`config.mk`:
```
export PLATFORM = ihp-sg13g2
export DESIGN_NAME = instr_sequencer
export DESIGN_NICKNAME = d
export VERILOG_FILES = /design/src/rtl/instr_sequencer_pkg.sv /design/src/rtl/instr_sequencer.sv
export SDC_FILE = /design/constraint.sdc
export NUM_CORES = 1
export LEC_CHECK = 0
export BUFFER_PORTS_ARGS = -buffer_cell sg13g2_buf_4
export CAP_MARGIN = 20
export CORE_MARGIN = 17
export CORE_UTILIZATION = 54
export DETAILED_ROUTE_END_ITERATION = 8
export PLACE_DENSITY_LB_ADDON = 0.08
export SYNTH_ARGS = -nofsm -noshare
export SYNTH_HDL_FRONTEND = slang
export SYNTH_SLANG_ARGS = --single-unit
```
`constraint.sdc`:
```
create_clock -name clk -period 1.7 [get_ports clk]
set_input_delay 0.085 -clock clk [delete_from_list [all_inputs] [get_ports clk]]
set_output_delay 0.085 -clock clk [all_outputs]
set_load 0.01 [all_outputs]
```
`src/rtl/instr_sequencer_pkg.sv`:
```
// Shared definitions for the instruction sequencer: opcode constants, FSM state
// encoding and the instruction byte field helpers.
package instr_sequencer_pkg;

  localparam logic [1:0] OP_LDI = 2'b00;
  localparam logic [1:0] OP_ADD = 2'b01;
  localparam logic [1:0] OP_SUB = 2'b10;
  localparam logic [1:0] OP_AND = 2'b11;

  typedef enum logic [1:0] {
    ST_IDLE = 2'd0,
    ST_IMM  = 2'd1,
    ST_EXEC = 2'd2,
    ST_WB   = 2'd3
  } seq_state_t;

  function automatic logic [1:0] ir_opcode(input logic [7:0] ir);
    return ir[7:6];
  endfunction

endpackage

```
`src/rtl/instr_sequencer.sv`:
```
// Multi-cycle control unit feeding a 4x8 register file: accepts instruction
// bytes over valid/ready, decodes them, and retires each one with a single write.
module instr_sequencer
  import instr_sequencer_pkg::*;
(
  input  logic       clk,
  input  logic       reset,
  input  logic       instr_valid,
  input  logic [7:0] instr_byte,
  output logic       instr_ready,
  output logic [1:0] aReg_select,
  output logic [1:0] bReg_select,
  output logic [1:0] dest_select,
  output logic       load_enable,
  output logic [1:0] alu_op,
  output logic       wb_sel,
  output logic [7:0] imm_data,
  output logic       busy,
  output logic [7:0] instr_count,
  output logic [1:0] dbg_state
);

  // Handshake: a byte moves on a rising edge where instr_valid and
  // instr_ready are both high; instr_ready is high only in IDLE and IMM.
  seq_state_t r_state;
  logic [7:0] r_ir;
  logic [7:0] r_imm;
  logic [7:0] r_count;
  logic       r_load;
  logic       r_wb_sel;
  logic       w_xfer;

  assign instr_ready = (r_state == ST_IDLE) || (r_state == ST_IMM);
  assign busy        = (r_state != ST_IDLE);
  assign w_xfer      = instr_valid && instr_ready;

  always_ff @(posedge clk or negedge reset) begin
    if (!reset) begin
      r_state  <= ST_IDLE;
      r_ir     <= 8'h00;
      r_imm    <= 8'h00;
      r_count  <= 8'h00;
      r_load   <= 1'b0;
      r_wb_sel <= 1'b0;
    end else begin
      case (r_state)
        ST_IDLE: begin
          r_load <= 1'b0;
          if (w_xfer) begin
            r_ir     <= instr_byte;
            // wb_sel is registered so it reads 0 out of reset even though IR=0 decodes as LDI
            r_wb_sel <= (ir_opcode(instr_byte) == OP_LDI);
            r_state  <= (ir_opcode(instr_byte) == OP_LDI) ? ST_IMM : ST_EXEC;
          end
        end
        ST_IMM: begin
          if (w_xfer) begin
            r_imm   <= instr_byte;
            r_load  <= 1'b1;
            r_state <= ST_WB;
          end
        end
        ST_EXEC: begin
          r_load  <= 1'b1;
          r_state <= ST_WB;
        end
        ST_WB: begin
          r_load  <= 1'b0;
          r_count <= r_count + 8'd1;
          r_state <= ST_IDLE;
        end
        default: begin
          r_load  <= 1'b0;
          r_state <= ST_IDLE;
        end
      endcase
    end
  end

  assign aReg_select = r_ir[3:2];
  assign bReg_select = r_ir[1:0];
  assign dest_select = r_ir[5:4];
  assign alu_op      = ir_opcode(r_ir);
  assign wb_sel      = r_wb_sel;
  assign imm_data    = r_imm;
  assign load_enable = r_load;
  assign instr_count = r_count;
  assign dbg_state   = r_state;

endmodule

```
---- Word-level counts from Yosys, hierarchy flattened ----
Index checks and enable logic that the tools add are counted.
cells by class
  $add $sub $neg .......................... 1
  equal/unequal tests ..................... 5
  muxes and demuxes ....................... 6
  reductions and logical operators ........ 9
operator list
  kind                                                             count
  8-bit by 1-bit adder with 8-bit output, second input constant    1
  2-bit one-hot mux with 4 select lines                            1
  2-bit two-way mux                                                3
  2-bit AND reduction                                              3
  2-bit == test, second input constant                             2
  2-bit zero test                                                  2
  2-bit != test, second input constant                             2
  1-bit one-hot mux with 3 select lines                            1
  2-bit by 1-bit == test with 1-bit output, second input constant  1
  2-bit nonzero test                                               1
  2-bit OR reduction                                               1
  1-bit logical AND                                                1
  1-bit logical OR                                                 1
  1-bit two-way mux                                                1
word-level totals
  flip-flop bits (word level) ............. 28
  input bits .............................. 11
  output and inout port bits .............. 30
  logic and storage cells ................. 27

---- Longest topological paths before layout ----
Gate-level depths: netlist (run 1).
  depth in word-level cells ............... 5
  gate-level depth with buffers ........... 5
  depth with buffers taken out ............ 3

---- Worst setup path before layout (run 1) ----
Ideal clock, no wire load.
  path kind ............................... reg2reg
  from .................................... register r_state[1] (netlist: dbg_state[1])
  to ...................................... register r_count[7] (netlist: instr_count[7])
  setup time .............................. 0.124 ns
  data arrival time ....................... 0.750 ns
  data required time ...................... 1.576 ns
  setup slack ............................. 0.826 ns
  cell stages (with the launch flop) ...... 5
  buffers on the path ..................... 1
  period minus slack after synthesis ...... 0.874 ns
  path through ............................ dfrbpq_1 > buf_8 > nand4_1 > nor3_1 > xor2_1
on the way
  longest elaborated chain between the ends .. 1
ends and longest elaborated chain
  element                 RTL line               RTL
  from (decl)             instr_sequencer.sv:25  seq_state_t r_state;
  from (signal assigned)  instr_sequencer.sv:53  r_state <= (ir_opcode(instr_byte) == OP_LDI) ? ST_IMM : ST_EXEC;
  2-bit == test           instr_sequencer.sv:46  case (r_state)
  to (signal assigned)    instr_sequencer.sv:69  r_count <= r_count + 8'd1;
  to (decl)               instr_sequencer.sv:28  logic [7:0] r_count;
Every way passes these cells.
A chain may end at the register's enable or synchronous reset.

---- Worst setup path in the final report (run 1) ----
  from .................................... register r_state[1] (netlist: dbg_state[1])
  to ...................................... register r_ir[4]
on the way
  longest elaborated chain between the ends .. 4
  elaborated cells between the ends (all ways) .. 5
  those cells by class .................... 1 x eq/ne; 4 x reduce/logical
ends and longest elaborated chain
  element                                                                      RTL line                                      RTL
  2-bit by 1-bit == test with 1-bit output or 2-bit zero test (tied branches)  instr_sequencer.sv:33, instr_sequencer.sv:46
  1-bit logical OR                                                             instr_sequencer.sv:33                         assign instr_ready = (r_state == ST_IDLE) || (r_state == ST_IMM);
  1-bit logical AND                                                            instr_sequencer.sv:35                         assign w_xfer = instr_valid && instr_ready;
  2-bit AND reduction (no line) *                                              -
  to (signal assigned)                                                         instr_sequencer.sv:50                         r_ir <= instr_byte;
  to (decl)                                                                    instr_sequencer.sv:26                         logic [7:0] r_ir;
Mark *: on every way between the ends. The rest lies on a longest branch, timed or not.

==> results by stage, run 1 <==
Outcome:
- The run finished with clean final reports.

Timing:
- The maximum operating frequency is 868 MHz.
- Setup repair after global routing left no endpoint under its margin.
- The number of hold-slack violations in the final timing report is 0.
- The post-route fraction of the period consumed by the critical path is 67.8%.
- The final max-slew violation count is 0.
- Headroom to the max-slew limit came out at 89.9%.
- In the post-route analysis, the smallest setup slack over all paths is 0.548 ns.
- The total negative setup slack is 0 ns.
- Setup violations remaining at the end of the flow were counted as 0.
- The number of max-fanout violations in the final report came to 0.
- At the pin with the least slew margin, the transition time is 0.252 ns.
- On the final layout, the worst clock skew is 0.00553 ns.
- The smallest clock period supported by the final layout is computed as 1.15 ns.

Setup path:
- The maximum fanout count along the critical path is 8.
- The kind of start point of the critical path is a flop.
- On the worst path, the slowest cell contributes a delay of 0.24 ns.
- The count of buffer and inverter cells on the critical path is 3.
- STA classifies the critical path endpoint as a flop.
- The data arrival time of the worst path is 1.23 ns.
- The kind of cell adding the most delay to the critical path is buffers and inverters.
- The most numerous cell type found on the critical path is sg13g2_buf_1.
- The worst setup path is of the flop to flop kind.
- The critical path goes through buf_1 -> inv_1 -> nand3b_1 -> buf_1 -> mux2_1.
- The slowest stage of the critical path is the sg13g2_buf_1 cell.
- The worst endpoint required time is 1.78 ns.

Place:
- Once detailed placement completed, the half-perimeter wirelength came to 3.16 mm.
- The routability congestion estimate from global placement is 0.511.
- OpenSTA, run right after detailed placement, puts the worst setup slack at 0.578 ns.
- The count of buffers from port buffering is 40.

Power:
- The power after layout is 2.46 mW.
- Sequential cells burn 59.2% of the power.
- The proportion of power drawn by the clock network is 7.1%.
- The combinational cell fraction of total power is 33.7%.
- The reported leakage power is 72.3 nW.
- The worst-case IR drop observed on VDD is 5420 uV.
- Cell internal power was estimated by the tool at 1.89 mW.
- In this run switching power makes up 23.3% of total power.
- The ratio of total power to cell area is 914 mW/mm^2.
- The net switching power figure is 574 uW.

Floorplanning:
- The floorplan step set the die width to 96.1 um.
- The number of placed I/O pins is 41.
- The initial utilization of the core area, before any placement, comes to 59.7%.
- The floorplan die area is 0.00923 sq mm.
- The core region is 0.00348 sq mm.
- From bottom edge to top edge, the die measures 96.1 um.
- The tap cell count is 0.
- The standard-cell row count is 15.

Logic synthesis:
- The synthesized netlist occupies a cell area of 0.00208 sq mm.
- The instance count of the mapped netlist is 81.
- The number of nets handed over by synthesis was 92.
- The synthesized design contains 28 register bits.
- The number of synthesis warnings is 1.
- Synthesis instantiated 20 different standard cells from the library.
- The sequential fraction of the synthesis area is 65.9%.
- The average instance in the mapped netlist occupies 25.7 sq um.
- The dominant synthesized flop cell is sg13g2_dfrbpq_1.

Final layout:
- The diode insertion count for antenna repair is 0.
- Cells with a size suffix above 1 make up 37.2% of the layout.
- The most frequent standard cell in the layout excluding fill and tap cells is sg13g2_buf_4.
- At the end of the flow, the number of nets in the layout was 142.
- The number of filler instances in the final layout is 131.
- The area added between synthesis and finish is 29.6%.
- Measured on the finished design, the core utilization comes to 77.4%.
- In the layout the commonest cells are 40 x sg13g2_buf_4, 28 x sg13g2_dfrbpq_1, 17 x sg13g2_mux2_1, 6 x sg13g2_xnor2_1, 6 x sg13g2_buf_2.

Clock tree:
- The TritonCTS clock tree is done.
- Clock tree synthesis found a total of 28 sinks.
- The count of hold buffers inserted by post-cts repair is 0.
- Post-CTS repair changed the size of 0 cells.
- After clock tree synthesis, the setup repair step added 0 buffers.
- At the later pin of the worst-skew pair, clock insertion delay measures 0.19 ns.
- The buffer depth of the longest clock path is 2.
- TritonCTS created 5 clock buffers.
- The cell sitting at the root of the clock tree is a sg13g2_buf_2.
- Clock-pin slew was measured on the worst setup and hold paths at 0.07 ns.
- The clock tree synthesis step divided the H-tree into 2 levels.

Route:
- After detailed routing, the number of remaining DRC violations is 0.
- In this run, the number of DRC markers left after iteration 0 of detailed routing was 57.
- The number of vias per cell after detailed routing is 5.74.
- The final route contains 740 vias.
- The pre-antenna-repair detailed-routing pass consisted of 4 iterations.
- The total wirelength of the detailed-routed design is 3.82 mm.
- After detailed routing, the average wire length per cell comes to 29.6 um.
- In this run the remaining antenna-violating nets after routing total 0.

GRT:
- The first-pass GRT wire length is 5.98 mm.
- The overall overflow remaining after global route is 0.
- The number of antenna violations at the first check in global routing is 0.
- The number of global-route vias before repair is 831.
- Entering global routing, the biggest net connects 9 pins.
- The overall routing resource usage is 6.22%.

Flow run:
- The tool flagged a number of max-cap violations equal to 0.

Min path:
- The kind of path behind the tightest hold check is input pin to flop.
final cells by class:
cell class              count  area, sq um  area share (%)
multi-input cells          48          642            23.8
flip-flops and latches     28         1370            50.9
inverters                   2         10.9           0.404
clock buffers               5         45.4            1.68
repair buffers             46          626            23.2
power groups by stage:
stage	clock network, mW	logic (mW)	registers [mW]
6_report	0.176	0.830	1.46
5_1_grt	0.205	0.897	1.49
4_1_cts	0.182	0.848	1.46
3_5_place_dp	0	0.847	1.48
3_3_place_gp	0	0.817	1.46
2_1_floorplan	0	0.348	1.50
worst paths after layout:
check	start	endpoint	slack, ns	cells past startpoint
max in group asynchronous	reset	r_ir[7]	1.11	3
worst min register to register	instr_count[7]	instr_count[7]	0.29	1
min in group asynchronous	reset	imm_data[6]	0.09	1
worst max-delay path	dbg_state[1]	r_ir[4]	0.55	5
worst max register to register	dbg_state[1]	r_ir[4]	0.55	5
worst min-delay path	instr_byte[1]	r_ir[1]	0.08	2
logic make-up after synthesis:
group | after synthesis | synth area share [%]
flip-flops | 28 | 65.9
AND/OR/NAND/NOR | 18 | 8.28
multiplexers | 17 | 14.8
XOR/XNOR | 8 | 5.58
AO/OA/AOI/OAI | 5 | 2.18
buffers and inverters | 5 | 3.23
registers in the layout, summed over array words and instances, names as in the netlist:
| signal | flops |
|---|---|
| r_ir | 8 |
| imm_data | 8 |
| instr_count | 8 |
| load_enable | 1 |
| wb_sel | 1 |
| dbg_state | 2 |
worst reg2reg max path: stages, from the launching register on:
cell and delay [ns]:
sg13g2_dfrbpq_1 0.21, sg13g2_buf_1 0.16, sg13g2_inv_1 0.11, sg13g2_nand3b_1 0.09
sg13g2_buf_1 0.24, sg13g2_mux2_1 0.22
per-layer routing:
layer | global-route usage [%] | wire length [um] | up-vias
Metal1 | - | - | 397
Metal2 | 17.7 | 2220 | 331
Metal3 | 8.47 | 1530 | 12
Metal4 | 0 | 68 | 0
Metal5 | 0 | 0 | -
cells in the mapped netlist (2+ instances only):
cell / number / area (sq um)
sg13g2_a21oi_1: 3 / 27.2
sg13g2_inv_1: 2 / 10.9
sg13g2_xnor2_1: 6 / 87.1
sg13g2_nor2b_1: 2 / 18.1
sg13g2_buf_8: 2 / 47.2
sg13g2_nor3_1: 2 / 18.1
sg13g2_dfrbpq_1: 28 / 1370
sg13g2_nand2_1: 3 / 21.8
sg13g2_mux2_1: 17 / 308
sg13g2_o21ai_1: 2 / 18.1
sg13g2_xor2_1: 2 / 29.0
sg13g2_nor2_1: 2 / 14.5
sg13g2_nand3_1: 3 / 27.2
stage by stage:
step	std cells	cell area, sq um	hold WS, ns
after floorplan	81	2080	0.182
after global placement	124	2650	0.268
after detailed placement	124	2650	0.277
after CTS	129	2700	0.0690
after global routing	129	2700	0.0574
final	129	2700	0.0783
(Power assumes the default switching activity.)
==> run 2, diff against run 1 <==
- CORE_ASPECT_RATIO: default -> 1.2
- CORE_UTILIZATION: 54 -> 45
- clock period: 1.7 -> 1 ns (I/O delays scaled with it)
==> results by stage, run 2 (same netlist as run 1, synthesis figures left out) <==
Clock tree:
- The clock latency on the worst-skew pair is 0.19 ns (about the same).
- The number of levels the H-tree was split into was 2 (unchanged).
- The tree is rooted in a sg13g2_buf_4.
- The post-CTS clock slew at the launch and capture registers of the worst setup and hold paths came to 0.05 ns (-0.02 ns).
- The TritonCTS clock tree is done.
- The number of buffers added by the clock tree synthesis step is 5 (unchanged).
- The count of hold buffers inserted by post-cts repair was 0 (unchanged).
- The buffer depth of the longest clock path was 2 (unchanged).
- The clock sink count was 28 (unchanged).

Place:
- The instance area at placement is 0.00267 sq mm (+0.82%).
- The worst-case setup slack after placement came to 0.0559 ns (-0.522 ns).
- The count of buffers from port buffering is 40 (unchanged).
- The routability congestion estimate from global placement is 0.489 (-4.3%).
- The cell count after placement is 127 (+2.4%).
- The half-perimeter wire length after detailed placement is 2.86 mm (-9.4%).

Route:
- The count of vias placed by the detailed router was 752 (+1.6%).
- The residual DRC count was 0 (unchanged).
- The number of detailed-route iterations in the first pass is 4 (unchanged).
- The iteration-0 DRC count of the detailed router is 31 (-46%).
- The detailed-route wire length per cell is 27.2 um (-8.2%).
- The number of antenna-violating nets in the routed design came to 0 (unchanged).
- The number of vias per cell after detailed routing is 5.65 (-1.4%).
- The total wirelength of the detailed-routed design is 3.61 mm (-5.4%).

Outcome:
- The flow ran to the end, and the final reports show no timing, DRC or antenna violations.

GRT:
- The first-pass GRT wire length is 5.58 mm (-6.6%).
- The global routing Metal4 resource utilization is 0% (unchanged).
- The largest net degree at the start of global routing is 9 (unchanged).
- The number of antenna violations at the first check in global routing is 0 (unchanged).
- The layer with the highest usage after global routing is Metal2.
- The overall routing resource usage came to 5.24% (-0.99 points).
- The global routing usage on Metal3 came to 7.96% (-0.51 points).
- The overall overflow remaining after global route is 0 (unchanged).
- The routing usage on Metal2 is 13.7% (-4.0 points).
- The number of global-route vias before repair is 836 (+0.60%).

Final layout:
- The combined area of the multi-input logic cells was 642 sq um (unchanged).
- The number of filler instances in the final layout is 214 (+63%).
- The cell area after layout is 0.00276 sq mm (+2.4%).
- The diode insertion count for antenna repair is 0 (unchanged).
- In the layout the commonest cells are 46 x sg13g2_buf_4, 28 x sg13g2_dfrbpq_1, 17 x sg13g2_mux2_1, 8 x sg13g2_buf_1, 6 x sg13g2_xnor2_1.
- The share of cells above drive strength 1 came to 36.8% (-0.37 points).
- The library cell used most frequently in the layout, excluding fill and tap cells, is sg13g2_buf_4.
- The net count of the finished layout is 146 (+2.8%).
- The area taken by flip-flops and latches is 0.00137 sq mm (unchanged).
- The final cell count without fillers is 133 (+3.1%).
- The area added between synthesis and finish is 32.6%.

Timing:
- The final max-slew violation count was 0 (unchanged).
- The least setup slack across all paths after layout was 0.0760 ns (-0.472 ns).
- The number of hold-slack violations in the final timing report is 0 (unchanged).
- The final-report setup violation count is 0 (unchanged).
- The total negative setup slack is 0 ns (unchanged).
- The relative slew slack is 90.8% (+0.91 points).
- The worst hold slack across all endpoints came to 0.0441 ns (-0.0342 ns).
- The final critical-path required period is 0.924 ns (-0.228 ns).
- Setup repair after global routing left no endpoint under its margin.
- The actual slew at the worst max-slew pin was 0.230 ns (-0.0227 ns).
- The final setup skew is 0.00315 ns (-0.00239 ns).
- The number of max-fanout violations in the final report is 0 (unchanged).
- The maximum operating frequency is 1080 MHz (+25%).
- The post-route fraction of the period consumed by the critical path is 92.4% (+25 points).

Setup path:
- The worst stage delay on the critical path is 0.26 ns (+0.02 ns).
- The worst endpoint required time is 1.08 ns (-0.70 ns).
- The logic depth of the worst setup path including buffers is 3 (-2).
- The critical path is of the flop to flop type.
- The kind of cell adding the most delay to the critical path is simple AND/OR/NAND/NOR gates.
- The length in cells of the worst reg-to-reg path is 3 (-2).
- In this run the critical register-to-register path is launched from dbg_state[0].
- In this run the critical register-to-register path is captured at imm_data[2].
- STA classifies the critical path startpoint as a flop.
- The signal on the critical path passes through nor2b_1 -> nand2_2 -> mux2_1.
- The data arrival time of the worst path is 1.00 ns (-0.23 ns).
- The worst setup path is captured at a flop.
- The count of buffer and inverter cells on the critical path is 0 (-3).
- The slack of the worst reg-to-reg path is 0.08 ns (-0.47 ns).
- The critical-path cell with the highest stage delay is sg13g2_dfrbpq_1.
- The maximum fanout count along the critical path came to 8 (unchanged).

Min path:
- The kind of path behind the tightest hold check is input pin to flop.
- The number of stages on the worst hold path came to 2 (unchanged).
- The startpoint of the most critical hold path is instr_byte[5].
- The path with the worst hold slack has its endpoint at imm_data[5].

Floorplanning:
- The floorplan die area is 0.0104 sq mm (+13%).
- The die boundary height was 108 um (+13%).
- The tap cell count is 0 (unchanged).
- The initial standard-cell utilization of the core is 47.2% (-13 points).
- The die outline width was 96.1 um (unchanged).
- The number of placed I/O pins was 41 (unchanged).
- The standard-cell row count is 19 (+4).
- The core outline area is 0.00441 sq mm (+27%).

Power:
- The ratio of total power to cell area was 1560 mW/mm^2 (+70%).
- The peak ir drop on the vdd network came to 7500 uV (+38%).
- The reported leakage power is 126 nW (+74%).

Flow run:
- The number of violations of the max-capacitance limit is 0 (unchanged).
==> run 2: cell count changes in the layout (fill, tap and decap cells not counted), sizes merged <==
| cell | change |
|---|---|
| buf | +4 |
==> run 2: worst max-delay path by stage <==
stage,start,to
final,dbg_state[0],imm_data[2]
after global routing,dbg_state[1],r_ir[0]
after CTS,dbg_state[1],instr_count[7]
after detailed placement,dbg_state[1],instr_count[7]
after global placement,dbg_state[1],instr_count[7]
after floorplan,dbg_state[1],instr_count[7]
==> run 2: cell type report <==
type | count | area share (%)
clock buffer | 5 | 2.63
inverter | 2 | 0.394
multi-input combinational | 48 | 23.3
sequential | 28 | 49.7
timing repair buffer | 50 | 24.0
==> run 2: layer usage <==
metal	routed length, um	share of wire [%]	vias to the layer above
Metal1	-	-	410
Metal2	2020	56	334
Metal3	1550	43	8
Metal4	37	1.0	0
Metal5	0	0	-
==> run 2: per-stage QoR <==
step | power, mW | utilization (%)
2_1_floorplan | 3.14 | -
3_3_place_gp | 3.90 | 60.6
3_5_place_dp | 3.94 | 60.6
4_1_cts | 4.34 | 62.2
5_1_grt | 4.52 | 62.5
6_report | 4.29 | 62.5
==> run 2: what timing repair did <==
| action | CTS | global route |
|---|---|---|
| endpoints found under the setup margin | 0 | 3 |
| gates resized for setup | 0 | 0 |
| hold endpoints to repair | 0 | 0 |
| setup buffers | 0 | 1 |
==> run 2: worst register-to-register path, stage delays in order (launching register included) <==
cell and delay [ns]:
sg13g2_dfrbpq_1 0.26, sg13g2_nor2b_1 0.18, sg13g2_nand2_2 0.20, sg13g2_mux2_1 0.17
==> run 2: where the power goes <==
group | total [mW] | switching, mW | internal [mW]
combinational | 1.40 | 0.498 | 0.900
clock | 0.406 | 0.221 | 0.185
sequential | 2.49 | 0.247 | 2.24
==> run 3, diff against run 2 <==
- CORE_ASPECT_RATIO: 1.2 -> default
- CORE_UTILIZATION: 45 -> 50
- clock period: 1 -> 1.05 ns (I/O delays scaled with it)
==> results by stage, run 3 (same netlist as run 1, synthesis figures left out) <==
Min path:
- The kind of path behind the tightest hold check is input pin to flop.
- The worst hold path begins at instr_byte[5].
- The number of stages on the worst hold path is 2 (unchanged).
- The end point of the worst hold path is r_ir[5].

Place:
- The count of buffers from port buffering is 40 (unchanged).
- The routability congestion estimate from global placement is 0.497 (+1.6%).
- The half-perimeter wire length after detailed placement was 2.90 mm (+1.5%).
- The instance area at placement is 0.00266 sq mm (-0.34%).

Timing:
- The actual slew at the worst max-slew pin came to 0.217 ns (-0.0128 ns).
- The total negative setup slack is 0 ns (unchanged).
- The final setup skew is 0.00393 ns (+0.000784 ns).
- The final max-slew violation count is 0 (unchanged).
- The maximum operating frequency came to 1070 MHz (-0.96%).
- The final-report setup violation count is 0 (unchanged).
- The relative slew slack is 91.3% (+0.51 points).
- The post-route fraction of the period consumed by the critical path came to 88.9% (-3.5 points).
- The final critical-path required period is 0.933 ns (+0.00900 ns).
- The number of hold-slack violations in the final timing report is 0 (unchanged).
- The number of max-fanout violations in the final report is 0 (unchanged).
- Setup repair after global routing left no endpoint under its margin.

GRT:
- The overall overflow remaining after global route was 0 (unchanged).
- The first-pass GRT wire length was 5.70 mm (+2.1%).
- The number of global-route vias before repair is 839 (+0.36%).
- The number of antenna violations at the first check in global routing is 0 (unchanged).
- The overall routing resource usage came to 5.76% (+0.52 points).
- The largest net degree at the start of global routing is 9 (unchanged).

Route:
- The number of vias per cell after detailed routing is 5.66 (+0.13%).
- The detailed-route wire length per cell is 27.0 um (-0.77%).
- The number of antenna-violating nets in the routed design is 0 (unchanged).
- The total wirelength of the detailed-routed design is 3.67 mm (+1.5%).
- The count of vias placed by the detailed router was 770 (+2.4%).
- The residual DRC count was 0 (unchanged).
- The number of detailed-route iterations in the first pass came to 4 (unchanged).
- The iteration-0 DRC count of the detailed router is 47 (+52%).

Setup path:
- The length in cells of the worst reg-to-reg path is 4 (+1).
- The data arrival time of the worst path is 1.03 ns (+0.03 ns).
- The worst endpoint required time was 1.14 ns (+0.06 ns).
- The capturing element type of the critical path is a flop.
- The slack of the worst reg-to-reg path is 0.12 ns (+0.04 ns).
- The type of the worst setup path is flop to flop.
- The worst setup path is launched from a flop.
- In this run the critical register-to-register path is launched from dbg_state[1].
- The worst register-to-register path ends at r_ir[1].
- The maximum fanout count along the critical path is 8 (unchanged).

Final layout:
- Leaving out fill and tap cells, the most frequent cell in the layout is sg13g2_buf_4.
- In the layout the commonest cells are 40 x sg13g2_buf_4, 28 x sg13g2_dfrbpq_1, 17 x sg13g2_mux2_1, 9 x sg13g2_buf_1.
- The diode insertion count for antenna repair is 0 (unchanged).
- The net count of the finished layout was 149 (+2.1%).
- The area added between synthesis and finish is 33.3%.
- The share of cells above drive strength 1 came to 35.3% (-1.5 points).
- The cell area after layout is 0.00277 sq mm (+0.53%).
- The share of the core filled with cells is 71.9% (+9.3 points).
- The number of filler instances in the final layout was 163 (-24%).

Floorplanning:
- The die outline width was 98.5 um (+2.5%).
- The die boundary height is 98.5 um (-9.2%).
- The tap cell count came to 0 (unchanged).
- The standard-cell row count is 16 (-3).
- The number of placed I/O pins is 41 (unchanged).
- The core outline area came to 0.00386 sq mm (-13%).
- The floorplan die area is 0.00971 sq mm (-6.9%).
- The initial standard-cell utilization of the core is 53.9% (+6.7 points).

Clock tree:
- The number of gates resized after CTS is 0 (unchanged).
- The TritonCTS clock tree is done.
- The clock latency on the worst-skew pair is 0.20 ns (about the same).
- The number of levels the H-tree was split into was 2 (unchanged).
- The number of buffers added by the clock tree synthesis step is 5 (unchanged).
- The clock sink count is 28 (unchanged).
- The tree is rooted in a sg13g2_buf_2.
- The post-CTS clock slew at the launch and capture registers of the worst setup and hold paths is 0.07 ns (+0.02 ns).
- The buffer depth of the longest clock path is 2 (unchanged).

Outcome:
- The run finished with clean final reports.

Power:
- The peak ir drop on the vdd network is 9020 uV (+20%).
- The ratio of total power to cell area is 1440 mW/mm^2 (-7.5%).
- The reported leakage power is 90.9 nW (-28%).

Flow run:
- The number of violations of the max-capacitance limit is 0 (unchanged).
==> run 3: cell types whose count changed in the layout (fill, tap and decap cells not counted), sizes merged <==
| cell | before | now |
|---|---|---|
| dlygate4sd3 | 0 | 3 |
==> run 3: worst max path at each step <==
stage	from	end	slack, ns	cells after the start
6_report	dbg_state[1]	r_ir[1]	0.12	4
5_1_grt	dbg_state[1]	r_ir[1]	0.03	4
4_1_cts	dbg_state[1]	instr_count[7]	0.1	3
3_5_place_dp	dbg_state[1]	instr_count[6]	0.13	3
3_3_place_gp	dbg_state[1]	instr_count[6]	0.14	3
2_1_floorplan	dbg_state[1]	instr_count[7]	0.18	4
==> run 3: where the power goes <==
group / switching, mW / total [mW] / internal, mW
registers: 0.242 / 2.37 / 2.12
logic: 0.474 / 1.33 / 0.856
clock network: 0.201 / 0.297 / 0.0960
==> run 3: critical path, stage by stage (launching register included) <==
cell and delay (ns):
sg13g2_dfrbpq_1 0.25, sg13g2_inv_1 0.10, sg13g2_nand3b_1 0.13, sg13g2_buf_1 0.17, sg13g2_mux2_1 0.16
==> run 3: through the flow <==
stage / total power [mW] / hold WS, ns / cells / setup slack [ns]
2_1_floorplan: 2.99 / 0.150 / 81 / 0.176
5_1_grt: 4.21 / 0.00124 / 136 / 0.0263
4_1_cts: 4.03 / 0.0188 / 131 / 0.0961
6_report: 3.99 / 0.0387 / 136 / 0.117
3_5_place_dp: 3.74 / 0.252 / 126 / 0.127
3_3_place_gp: 3.70 / 0.251 / 126 / 0.141
==> run 3: cell type report <==
type	instances	area (sq um)	area share, %
clock buffers	5	45.4	1.64
repair buffers	53	704	25.4
inverters	2	10.9	0.392
flip-flops and latches	28	1370	49.4
multi-input cells	48	642	23.2
==> run 3: timing repair <==
item                                   in CTS  in global routing
hold buffers                                0                  3
endpoints found under the hold margin       0                  4
setup endpoints to repair                   0                  2
setup buffers                               0                  2
==> run 3: layer usage <==
layer	GRT usage, %	routed length [um]	up-vias
Metal5	0	0	-
Metal3	9.32	1720	11
Metal2	14.3	1860	346
Metal4	0	80	0
Metal1	-	-	413
